`config.mk`:
```
export PLATFORM = ihp-sg13g2
export DESIGN_NAME = debug_step_ctrl_flat
export DESIGN_NICKNAME = d
export VERILOG_FILES = /design/src/rtl/debug_step_ctrl_if.sv /design/src/rtl/debug_step_ctrl.sv /design/src/flat_wrapper.sv
export SDC_FILE = /design/constraint.sdc
export NUM_CORES = 1
export LEC_CHECK = 0
export BUFFER_PORTS_ARGS = -buffer_cell sg13g2_buf_2
export CAP_MARGIN = 20
export CORE_UTILIZATION = 52
export DETAILED_ROUTE_END_ITERATION = 10
export GPL_ROUTABILITY_DRIVEN = 0
export PLACE_DENSITY = 0.8
export SYNTH_ARGS = -nofsm -noshare
export SYNTH_HDL_FRONTEND = slang
export SYNTH_SLANG_ARGS = --single-unit
```
`constraint.sdc`:
```
create_clock -name clock -period 2.4 [get_ports clock]
set_clock_uncertainty 0.1 [all_clocks]
set_input_delay 0.24 -clock clock [delete_from_list [all_inputs] [get_ports clock]]
set_output_delay 0.24 -clock clock [all_outputs]
set_load 0.005 [all_outputs]
```
`src/rtl/debug_step_ctrl_if.sv`:
```
// Front-panel signal bundle for debug_step_ctrl.
// Optional macro: AUTO_RUN_EN adds the raw auto-run switch `run`.
// Handshake: none. The raw inputs are level signals, asynchronous to the
// clock, and are sampled continuously. `step` is a single-cycle strobe that
// needs no acknowledge. `switch` and `step_count` are registered levels.
// `dbg_state` exposes the button FSM state for observation.
interface debug_step_ctrl_if;
  logic        btn_step;
  logic [5:0]  sw_raw;
`ifdef AUTO_RUN_EN
  logic        run;
`endif
  logic        step;
  logic [5:0]  switch;
  logic [15:0] step_count;
  logic [1:0]  dbg_state;

`ifdef AUTO_RUN_EN
  modport master (output btn_step, sw_raw, run,
                  input  step, switch, step_count, dbg_state);
  modport slave  (input  btn_step, sw_raw, run,
                  output step, switch, step_count, dbg_state);
`else
  modport master (output btn_step, sw_raw,
                  input  step, switch, step_count, dbg_state);
  modport slave  (input  btn_step, sw_raw,
                  output step, switch, step_count, dbg_state);
`endif
endinterface

```
`src/rtl/debug_step_ctrl.sv`:
```
// Front-panel input conditioner: synchronizes and debounces the step button
// into a one-cycle step pulse, debounces the 6-bit register-select switches,
// and counts issued steps (wrapping at 16 bits).
// Optional macro: AUTO_RUN_EN adds a synced `run` switch and a free-running
// divider that issues a step every RUN_DIV cycles, masking button steps.
module debug_step_ctrl #(
  parameter int DEBOUNCE_CYCLES = 200000,
  parameter int CNT_W           = 18,
  parameter int RUN_DIV         = 50000000
) (
  input  logic             clock,
  input  logic             reset,
  debug_step_ctrl_if.slave bus
);

  // Reject configurations the debounce counters cannot represent.
  if (DEBOUNCE_CYCLES < 2 || (2 ** CNT_W) <= DEBOUNCE_CYCLES || RUN_DIV < 1) begin : g_param_check
    $error("debug_step_ctrl: invalid parameter set");
  end

  localparam logic [CNT_W-1:0] DEB_LAST = CNT_W'(DEBOUNCE_CYCLES - 1);

  typedef enum logic [1:0] {
    S_IDLE         = 2'd0,
    S_PRESS_WAIT   = 2'd1,
    S_HELD         = 2'd2,
    S_RELEASE_WAIT = 2'd3
  } state_t;

  state_t           r_state, w_state_nxt;
  logic [CNT_W-1:0] r_bcnt, w_bcnt_nxt;
  logic             w_btn_fire;
  logic             w_step_fire;

  logic [1:0]       r_btn_sync;
  logic [5:0]       r_sw_sync1, r_sw_sync2;
  logic             w_btn_s;

  logic [5:0]       r_cand;
  logic [CNT_W-1:0] r_scnt;
  logic [5:0]       r_switch;
  logic             r_step;
  logic [15:0]      r_step_count;

  // Two-flop synchronizers for the raw button and switches.
  always_ff @(posedge clock or negedge reset) begin
    if (!reset) begin
      r_btn_sync <= '0;
      r_sw_sync1 <= '0;
      r_sw_sync2 <= '0;
    end else begin
      r_btn_sync <= {r_btn_sync[0], bus.btn_step};
      r_sw_sync1 <= bus.sw_raw;
      r_sw_sync2 <= r_sw_sync1;
    end
  end

  assign w_btn_s = r_btn_sync[1];

  // Button FSM state and debounce counter.
  always_ff @(posedge clock or negedge reset) begin
    if (!reset) begin
      r_state <= S_IDLE;
      r_bcnt  <= '0;
    end else begin
      r_state <= w_state_nxt;
      r_bcnt  <= w_bcnt_nxt;
    end
  end

  // Button FSM next state; a step fires only on leaving PRESS_WAIT for HELD,
  // so holding the button or bouncing back from RELEASE_WAIT never repeats.
  always_comb begin
    w_state_nxt = r_state;
    w_bcnt_nxt  = r_bcnt;
    w_btn_fire  = 1'b0;
    case (r_state)
      S_IDLE: begin
        if (w_btn_s) begin
          w_state_nxt = S_PRESS_WAIT;
          w_bcnt_nxt  = '0;
        end
      end
      S_PRESS_WAIT: begin
        if (!w_btn_s) begin
          w_state_nxt = S_IDLE;
        end else if (r_bcnt == DEB_LAST) begin
          w_state_nxt = S_HELD;
          w_btn_fire  = 1'b1;
        end else begin
          w_bcnt_nxt = r_bcnt + 1'b1;
        end
      end
      S_HELD: begin
        if (!w_btn_s) begin
          w_state_nxt = S_RELEASE_WAIT;
          w_bcnt_nxt  = '0;
        end
      end
      S_RELEASE_WAIT: begin
        if (w_btn_s) begin
          w_state_nxt = S_HELD;
        end else if (r_bcnt == DEB_LAST) begin
          w_state_nxt = S_IDLE;
        end else begin
          w_bcnt_nxt = r_bcnt + 1'b1;
        end
      end
      default: w_state_nxt = S_IDLE;
    endcase
  end

`ifdef AUTO_RUN_EN
  localparam int DIV_W = (RUN_DIV > 1) ? $clog2(RUN_DIV) : 1;
  localparam logic [DIV_W-1:0] DIV_LAST = DIV_W'(RUN_DIV - 1);

  logic [1:0]       r_run_sync;
  logic [DIV_W-1:0] r_dcnt;
  logic             w_run_s;
  logic             w_auto_fire;

  // Two-flop synchronizer for the run switch (deliberately not debounced).
  always_ff @(posedge clock or negedge reset) begin
    if (!reset) r_run_sync <= '0;
    else        r_run_sync <= {r_run_sync[0], bus.run};
  end

  assign w_run_s     = r_run_sync[1];
  assign w_auto_fire = w_run_s && (r_dcnt == DIV_LAST);

  // Auto-run divider: counts only while run is high, held at zero otherwise.
  always_ff @(posedge clock or negedge reset) begin
    if (!reset)           r_dcnt <= '0;
    else if (!w_run_s)    r_dcnt <= '0;
    else if (w_auto_fire) r_dcnt <= '0;
    else                  r_dcnt <= r_dcnt + 1'b1;
  end

  // While running, the divider owns the step; the button FSM keeps tracking.
  assign w_step_fire = w_run_s ? w_auto_fire : w_btn_fire;
`else
  assign w_step_fire = w_btn_fire;
`endif

  // Registered step pulse and wrapping step counter.
  always_ff @(posedge clock or negedge reset) begin
    if (!reset) begin
      r_step       <= 1'b0;
      r_step_count <= '0;
    end else begin
      r_step <= w_step_fire;
      if (w_step_fire) r_step_count <= r_step_count + 16'd1;
    end
  end

  // Switch debounce: a new candidate restarts the count; a candidate stable
  // for DEBOUNCE_CYCLES is copied to the output while the count saturates.
  always_ff @(posedge clock or negedge reset) begin
    if (!reset) begin
      r_cand   <= '0;
      r_scnt   <= '0;
      r_switch <= '0;
    end else if (r_sw_sync2 != r_cand) begin
      r_cand <= r_sw_sync2;
      r_scnt <= '0;
    end else if (r_scnt == DEB_LAST) begin
      r_switch <= r_cand;
    end else begin
      r_scnt <= r_scnt + 1'b1;
    end
  end

  assign bus.step       = r_step;
  assign bus.switch     = r_switch;
  assign bus.step_count = r_step_count;
  assign bus.dbg_state  = r_state;

endmodule

```
`src/flat_wrapper.sv`:
```
// flat-port wrapper written by rule: the top's interface ports become plain ports
module debug_step_ctrl_flat 
#(
  parameter int DEBOUNCE_CYCLES = 200000,
  parameter int CNT_W           = 18,
  parameter int RUN_DIV         = 50000000
)
  (clock, reset, bus_btn_step, bus_sw_raw, bus_step, bus_switch, bus_step_count, bus_dbg_state);
  debug_step_ctrl_if bus_i ();
  input  logic clock;
  input  logic reset;
  input wire logic [$bits(bus_i.btn_step)-1:0] bus_btn_step;
  input wire logic [$bits(bus_i.sw_raw)-1:0] bus_sw_raw;
  output wire logic [$bits(bus_i.step)-1:0] bus_step;
  output wire logic [$bits(bus_i.switch)-1:0] bus_switch;
  output wire logic [$bits(bus_i.step_count)-1:0] bus_step_count;
  output wire logic [$bits(bus_i.dbg_state)-1:0] bus_dbg_state;
  assign bus_i.btn_step = bus_btn_step;
  assign bus_i.sw_raw = bus_sw_raw;
  assign bus_step = bus_i.step;
  assign bus_switch = bus_i.switch;
  assign bus_step_count = bus_i.step_count;
  assign bus_dbg_state = bus_i.dbg_state;
  debug_step_ctrl #(.DEBOUNCE_CYCLES(DEBOUNCE_CYCLES), .CNT_W(CNT_W), .RUN_DIV(RUN_DIV)) u_core (.clock(clock), .reset(reset), .bus(bus_i));
endmodule
```
==> results of run 1 <==
[power groups by stage]
stage / Combinational [mW] / Sequential [mW] / Clock, mW
2_1_floorplan: 0.0256 / 1.87 / 0
3_3_place_gp: 0.0520 / 1.87 / 0
3_5_place_dp: 0.0534 / 1.87 / 0
4_1_cts: 0.0615 / 1.85 / 0.894
5_1_grt: 0.0683 / 1.85 / 0.957
6_report: 0.0606 / 1.85 / 0.871
[kinds of logic (layout without fill, tap and decap cells)]
family | Yosys count | count (layout) | share of synthesized area (%)
simple gates | 141 | 141 | 20.5
flops | 81 | 81 | 60.6
compound gates | 30 | 30 | 4.26
buf+inv | 21 | 103 | 2.69
xor+xnor | 44 | 44 | 9.75
mux | 8 | 8 | 2.24
[critical path: cells and delay by family (launching register included)]
| kind | cells | cell delay [ns] |
|---|---|---|
| flops | 1 | 0.25 |
| simple gates | 4 | 0.93 |
| xor+xnor | 1 | 0.11 |
| buf+inv | 1 | 0.21 |
[metrics by stage]
step	std cells	hold slack (ns)	setup slack (ns)
after detailed placement	368	0.0842	0.684
after global placement	368	0.0838	0.776
after global routing	407	0.0968	0.521
final	407	0.0926	0.673
after floorplan	325	0.0836	0.978
after CTS	407	0.0936	0.669
[what timing repair did]
item / CTS / global route
hold buffers: 7 / 0
hold endpoints to repair: 7 / 0
setup buffers: 0 / 0
[metal layers]
layer / vias to the layer above / GRT usage (%) / share of wire [%]
Metal1: 1342 / - / -
Metal2: 1098 / 16.5 / 56
Metal3: 58 / 9.58 / 41
Metal4: 0 / 0.256 / 3.0
Metal5: - / 0 / 0
[registers in the layout (all words and copies together) (netlist names)]
signal                 count
u_core.r_sw_sync2          6
u_core.r_btn_sync          2
u_core.r_bcnt             18
u_core.r_cand              6
u_core.r_scnt             18
u_core.bus.switch          6
u_core.bus.step_count     16
u_core.r_sw_sync1          6
u_core.bus.step            1
u_core.bus.dbg_state       2
[final cells by class]
class / count / area (um^2)
clock buffers: 17 / 392
inverters: 9 / 49.0
multi-input cells: 223 / 2410
flip-flops and latches: 81 / 3970
fillers: 603 / 4790
repair buffers: 62 / 573
clock inverters: 15 / 81.6
[cell usage in the layout, fill, tap and decap left out, types with 3 or more instances in the layout]
cell type	n
a21oi_1	10
and2_1	8
and3_1	4
and4_1	3
buf_1	22
buf_2	33
buf_8	16
dfrbpq_1	81
dlygate4sd3_1	7
inv_1	24
mux2_1	7
nand2_1	24
nand2b_1	3
nand3_1	18
nand4_1	16
nor2_1	29
nor3_1	10
nor4_1	6
o21ai_1	17
or3_1	7
or4_1	4
xnor2_1	22
xor2_1	22
[worst paths after layout]
path,from,to
min reg2reg,u_core.r_sw_sync1[1],u_core.r_sw_sync2[1]
min,u_core.r_sw_sync1[1],u_core.r_sw_sync2[1]
max reg2reg,u_core.r_bcnt[0],u_core.bus.step_count[15]
max in group asynchronous,reset,u_core.bus.step_count[10]
max,u_core.r_bcnt[0],u_core.bus.step_count[15]
min in group asynchronous,reset,u_core.r_bcnt[14]
==> run_results.csv, run 1 <==
group,metric,value,unit
detailed_routing,wl_metal3,3830,um
global_route,grt_pass1_wl,15600,um
detailed_routing,drt-pass1-iter-count,6,
power_and_ir_drop,seq_power_share,66.6,%
synthesis,ys_warn_count,1,
detailed_routing,drt_wl_total,9340,um
synthesis,synth-seq-cells,81,
power_and_ir_drop,powerDensity,373,nW/um^2
outcome,violations,"fanout limit",
power_and_ir_drop,p_clk_share,31.3,%
sta,maxSlewHeadroom,86.2,%
floorplan,start_util,53.4,%
power_and_ir_drop,sw_frac_of_total,14.3,%
synthesis,syn_nets,334,
global_route,grt_pass1_vias,2565,
worst_setup_path,r2r_slack,0.67,ns
sta,rsz0062_at_grt,"false",
floorplan,die_area,21700,um^2
sta,totalNegativeSetupSlack,0,ns
floorplan,die_w,147,um
synthesis,synthTopCellsByCount,"dfrbpq_1, nor2_1, nand2_1, xnor2_1, xor2_1",
layout,design_area,7470,um^2
synthesis,synth_flop_cell,"dfrbpq_1",
sta,slew_viol_final,0,
layout,syn_to_final_growth,14.0,%
floorplan,row_count,29,
clock_tree,cts.sinks,81,
power_and_ir_drop,p_switching,0.399,mW
clock_tree,cts_tree,"done",
global_route,grtUsageTotal,6.37,%
placement,port_buffers,33,
global_route,grt_remaining_overflow,0,
sta,fmax,579,MHz
worst_setup_path,path_cells,"nand3_1 -> or4_1 -> nor4_2 -> buf_1 -> nand4_1 -> xnor2_1",
synthesis,synth_cells,325,
detailed_routing,drtIter0Drc,165,
sta,final-hold-violation-count,0,
worst_setup_path,slowest_stage,"or4_1",
detailed_routing,drt-metal2-wl,5230,um
sta,fin_crit_sh,71.9,%
run,maxCapViolCount,0,
hold_path,min_path_type,"reg -> reg",
power_and_ir_drop,pwr-share-comb,2.2,%
detailed_routing,drtAntennaViolNets,0,
synthesis,syn_area_per_cell,20.2,um^2
clock_tree,h-tree-depth,4,
sta,period_needed,1.73,ns
floorplan,core_area,12300,um^2
synthesis,synth_area_leaders,"dfrbpq_1, xnor2_1, xor2_1, nor2_1, nand2_1",
synthesis,synth_top_area_share,60.6,%
sta,tightestPinTransition,0.345,ns
detailed_routing,route.vias.total,2498,
hold_path,whs_path_depth,0,
worst_setup_path,crit_type,"reg -> reg",
global_route,antenna_found_initial,0,
detailed_routing,post-route-drc-count,0,
detailed_routing,wl_metal4,276,um
synthesis,synth_area,6550,um^2
clock_tree,clk_latency,0.33,ns
layout,drive_gt1_share,14.0,%
worst_setup_path,worstRegToRegCells,6,
synthesis,yosysTopAreaCell,"dfrbpq_1",
power_and_ir_drop,power,2.79,mW
placement,dp_hpwl,6760,um
power_and_ir_drop,p_leak,342,nW
sta,setup_viol,0,
outcome,outcome,"finished, violations left",
placement,dpl_cell_area,6880,um^2
worst_setup_path,crit_fanout,8,
synthesis,synth_cell_types,31,
power_and_ir_drop,internal_power,2.39,mW
worst_setup_path,worst_ep_arrival_time,1.84,ns
worst_setup_path,startpoint_type,"flop",
detailed_routing,vias_per_cell,6.14,
worst_setup_path,worstPathRequired,2.51,ns
clock_tree,ctsResizeCount,0,
layout,final_nets,403,
detailed_routing,wire_per_inst,22.9,um
clock_tree,cts_buffers,17,
clock_tree,root_buffer,"buf_4",
worst_setup_path,end_kind,"flop",
layout,antenna_cells,0,
floorplan,die_y,147,um
power_and_ir_drop,irDropWorstVdd,0.00391,V
synthesis,synth.yosys.seq_area_share,60.6,%
clock_tree,path_clk_slew,0.04,ns
layout,utilization,60.9,%
sta,fanout_violations,1,
floorplan,nWellTaps,0,
clock_tree,clockBufferDepth,2,
worst_setup_path,max_stage_delay,0.27,ns
global_route,grt_max_degree,17,
synthesis,yosysMostFrequentCell,"dfrbpq_1",
floorplan,ios,34,
Power figures use the tool's default switching activity.
==> inputs of run 2 (changes only) <==
ABC_AREA = 1   (was default)
clock period = 1.8 ns   (was 2.4 ns; I/O delays follow)
==> run 2 against run 1 <==
  * The flow still finishes with violations (fanout limit)
  * Largest power group unchanged
  * Largest cell class unchanged
  * Power is 35% higher
  * Global-route usage is 0.16 points lower
  * Sequential share of layout area up 0.50 points
  * Die area down 3.4%
  * Maximum frequency grew 0.72%
  * Routed wire length up 0.73%
  * Clock power rose by 34%
  * Non-clock buffer count increased by 16
  * Critical path depth rose by 5
==> run_results.csv, run 2 <==
group,metric,value,unit
outcome,outcome,"finished, violations left",
outcome,violations,"fanout limit",
layout,drive_gt1_share,16.0,%
detailed_routing,drt_wl_total,9410,um
worst_setup_path,end_kind,"flop",
synthesis,ys_warn_count,1,
layout,layout_common_cells,"dfrbpq_1, inv_1, nor2_1",
sta,maxSlewHeadroom,87.6,%
power_and_ir_drop,p_clk_share,31.2,%
clock_tree,cts.sinks,81,
layout,antenna_cells,0,
worst_setup_path,worstPathRequired,1.90,ns
power_and_ir_drop,p_switching,0.547,mW
floorplan,die_y,145,um
sta,tightestPinTransition,0.311,ns
power_and_ir_drop,seq_power_share,66.3,%
floorplan,die_w,145,um
worst_setup_path,startpoint_type,"flop",
sta,final-hold-violation-count,0,
power_and_ir_drop,powerDensity,506,nW/um^2
detailed_routing,drtAntennaViolNets,0,
sta,period_needed,1.71,ns
detailed_routing,wl_metal3,3710,um
floorplan,start_util,54.0,%
global_route,grtUsageTotal,6.21,%
synthesis,synthTopCellsByCount,"dfrbpq_1, inv_1, nor2_1, nand2_1, nor3_1",
global_route,grt_pass1_wl,15000,um
layout,syn_to_final_growth,18.3,%
clock_tree,clk_latency,0.33,ns
detailed_routing,drt-metal2-wl,5550,um
power_and_ir_drop,power,3.75,mW
clock_tree,cts_buffers,17,
worst_setup_path,worst_ep_arrival_time,1.81,ns
global_route,grt_max_degree,17,
clock_tree,cts_tree,"done",
power_and_ir_drop,sw_frac_of_total,14.6,%
global_route,antenna_found_initial,0,
synthesis,synth_cell_types,25,
worst_setup_path,crit_type,"reg -> reg",
synthesis,synth_flop_cell,"dfrbpq_1",
detailed_routing,wire_per_inst,21.2,um
synthesis,synth.yosys.seq_area_share,63.4,%
placement,port_buffers,33,
layout,utilization,64.0,%
clock_tree,root_buffer,"buf_4",
synthesis,syn_nets,353,
clock_tree,clockBufferDepth,2,
detailed_routing,highest_layer,"Metal4",
synthesis,synth_area_leaders,"dfrbpq_1, nor2_1, nand2_1, inv_1, xnor2_1",
sta,rsz0062_at_grt,"true",
detailed_routing,drt-pass1-iter-count,4,
synthesis,yosysTopAreaCell,"dfrbpq_1",
sta,fmax,583,MHz
power_and_ir_drop,pwr-share-comb,2.5,%
detailed_routing,route.vias.total,2555,
synthesis,synth_top_area_share,63.4,%
sta,slew_viol_final,0,
worst_setup_path,crit_fanout,5,
detailed_routing,drtIter0Drc,131,
layout,stdcell_count,444,
clock_tree,path_clk_slew,0.03,ns
synthesis,synth_cells,344,
synthesis,synth-seq-cells,81,
run,maxCapViolCount,0,
placement,dp_hpwl,6900,um
layout,final_nets,440,
sta,fin_crit_sh,95.2,%
clock_tree,h-tree-depth,4,
global_route,grt_pass1_vias,2489,
worst_setup_path,path_cells,"nand3_1 -> nor2_2 -> nand2_2 -> nor2_2 -> nand2b_2 -> nor2_2 -> nand3_1 -> nor3_2 -> nand3_1 -> and2_1 -> nor3_2",
floorplan,row_count,28,
synthesis,yosysMostFrequentCell,"dfrbpq_1",
floorplan,ios,34,
worst_setup_path,slowest_stage,"nand3_1",
worst_setup_path,max_stage_delay,0.20,ns
synthesis,syn_area_per_cell,18.2,um^2
power_and_ir_drop,irDropWorstVdd,0.00492,V
sta,setup_viol,0,
detailed_routing,vias_per_cell,5.75,
power_and_ir_drop,internal_power,3.20,mW
sta,fanout_violations,1,
power_and_ir_drop,p_leak,303,nW
synthesis,synth_area,6260,um^2
placement,dp.cells,390,
floorplan,die_area,20900,um^2
hold_path,min_path_type,"reg -> reg",
detailed_routing,post-route-drc-count,0,
floorplan,nWellTaps,0,
sta,fin_hold_ws,0.0952,ns
layout,final_common_cell,"dfrbpq_1",
detailed_routing,wl_metal4,149,um
global_route,grt_remaining_overflow,0,
floorplan,core_area,11600,um^2
[run 2: kinds of logic after synthesis]
group                     synth area share, %
and+or+nand+nor                          21.0
DFF                                      63.4
buffers and inverters                    5.16
AOI/OAI and AO/OA                        4.87
xor gates and xnor gates                 4.41
muxes                                    1.16
[run 2: worst paths after layout]
kind                                      start                        end  slack [ns]  cells past startpoint
setup / recovery               u_core.r_bcnt[1]          u_core.r_bcnt[16]        0.09                     11
hold / removal             u_core.r_sw_sync1[1]       u_core.r_sw_sync2[1]         0.1                      0
setup reg to reg               u_core.r_bcnt[1]          u_core.r_bcnt[16]        0.09                     11
hold reg to reg            u_core.r_sw_sync1[1]       u_core.r_sw_sync2[1]         0.1                      0
max in group asynchronous                 reset  u_core.bus.step_count[14]        0.72                      4
min in group asynchronous                 reset          u_core.r_bcnt[16]        0.36                      2
[run 2: per-stage QoR]
stage               TNS, ns  setup slack [ns]  cell area (um^2)
floorplan                 0             0.298              6260
global placement          0             0.119              6660
detailed placement        0            0.0617              6660
CTS                       0            0.0196              7260
global route        -0.0715           -0.0393              7410
finish                    0            0.0856              7410
[run 2: repair_timing]
| item | 4_1_cts | 5_1_grt |
|---|---|---|
| gates resized for setup | 0 | 10 |
| setup endpoints to repair | 0 | 15 |
| endpoints found under the hold margin | 10 | 0 |
| hold buffers | 8 | 0 |
| setup buffers | 0 | 14 |
[run 2: per-layer routing]
| metal | GRT usage (%) | up-vias |
|---|---|---|
| Metal5 | 0 | - |
| Metal4 | 0 | 0 |
| Metal3 | 9.00 | 45 |
| Metal2 | 16.8 | 1133 |
| Metal1 | - | 1377 |
[run 2: cell type report]
| type | instances | area [um^2] |
|---|---|---|
| fill | 573 | 4170 |
| sequential | 81 | 3970 |
| multi-input combinational | 207 | 2010 |
| timing repair buffer | 78 | 702 |
| clock buffer | 17 | 392 |
| inverter | 46 | 250 |
| clock inverter | 15 | 81.6 |
[run 2: critical path, delay by kind of cell, from the launching register on]
kind	cells	cell delay, ns
and+or+nand+nor	11	1.28
DFF	1	0.19
[run 2: power groups by stage]
stage | clock network [mW] | logic, mW | registers (mW)
3_3_place_gp | 0 | 0.0762 | 2.51
3_5_place_dp | 0 | 0.0791 | 2.51
4_1_cts | 1.19 | 0.0903 | 2.49
6_report | 1.17 | 0.0938 | 2.49
2_1_floorplan | 0 | 0.0369 | 2.51
5_1_grt | 1.27 | 0.104 | 2.49
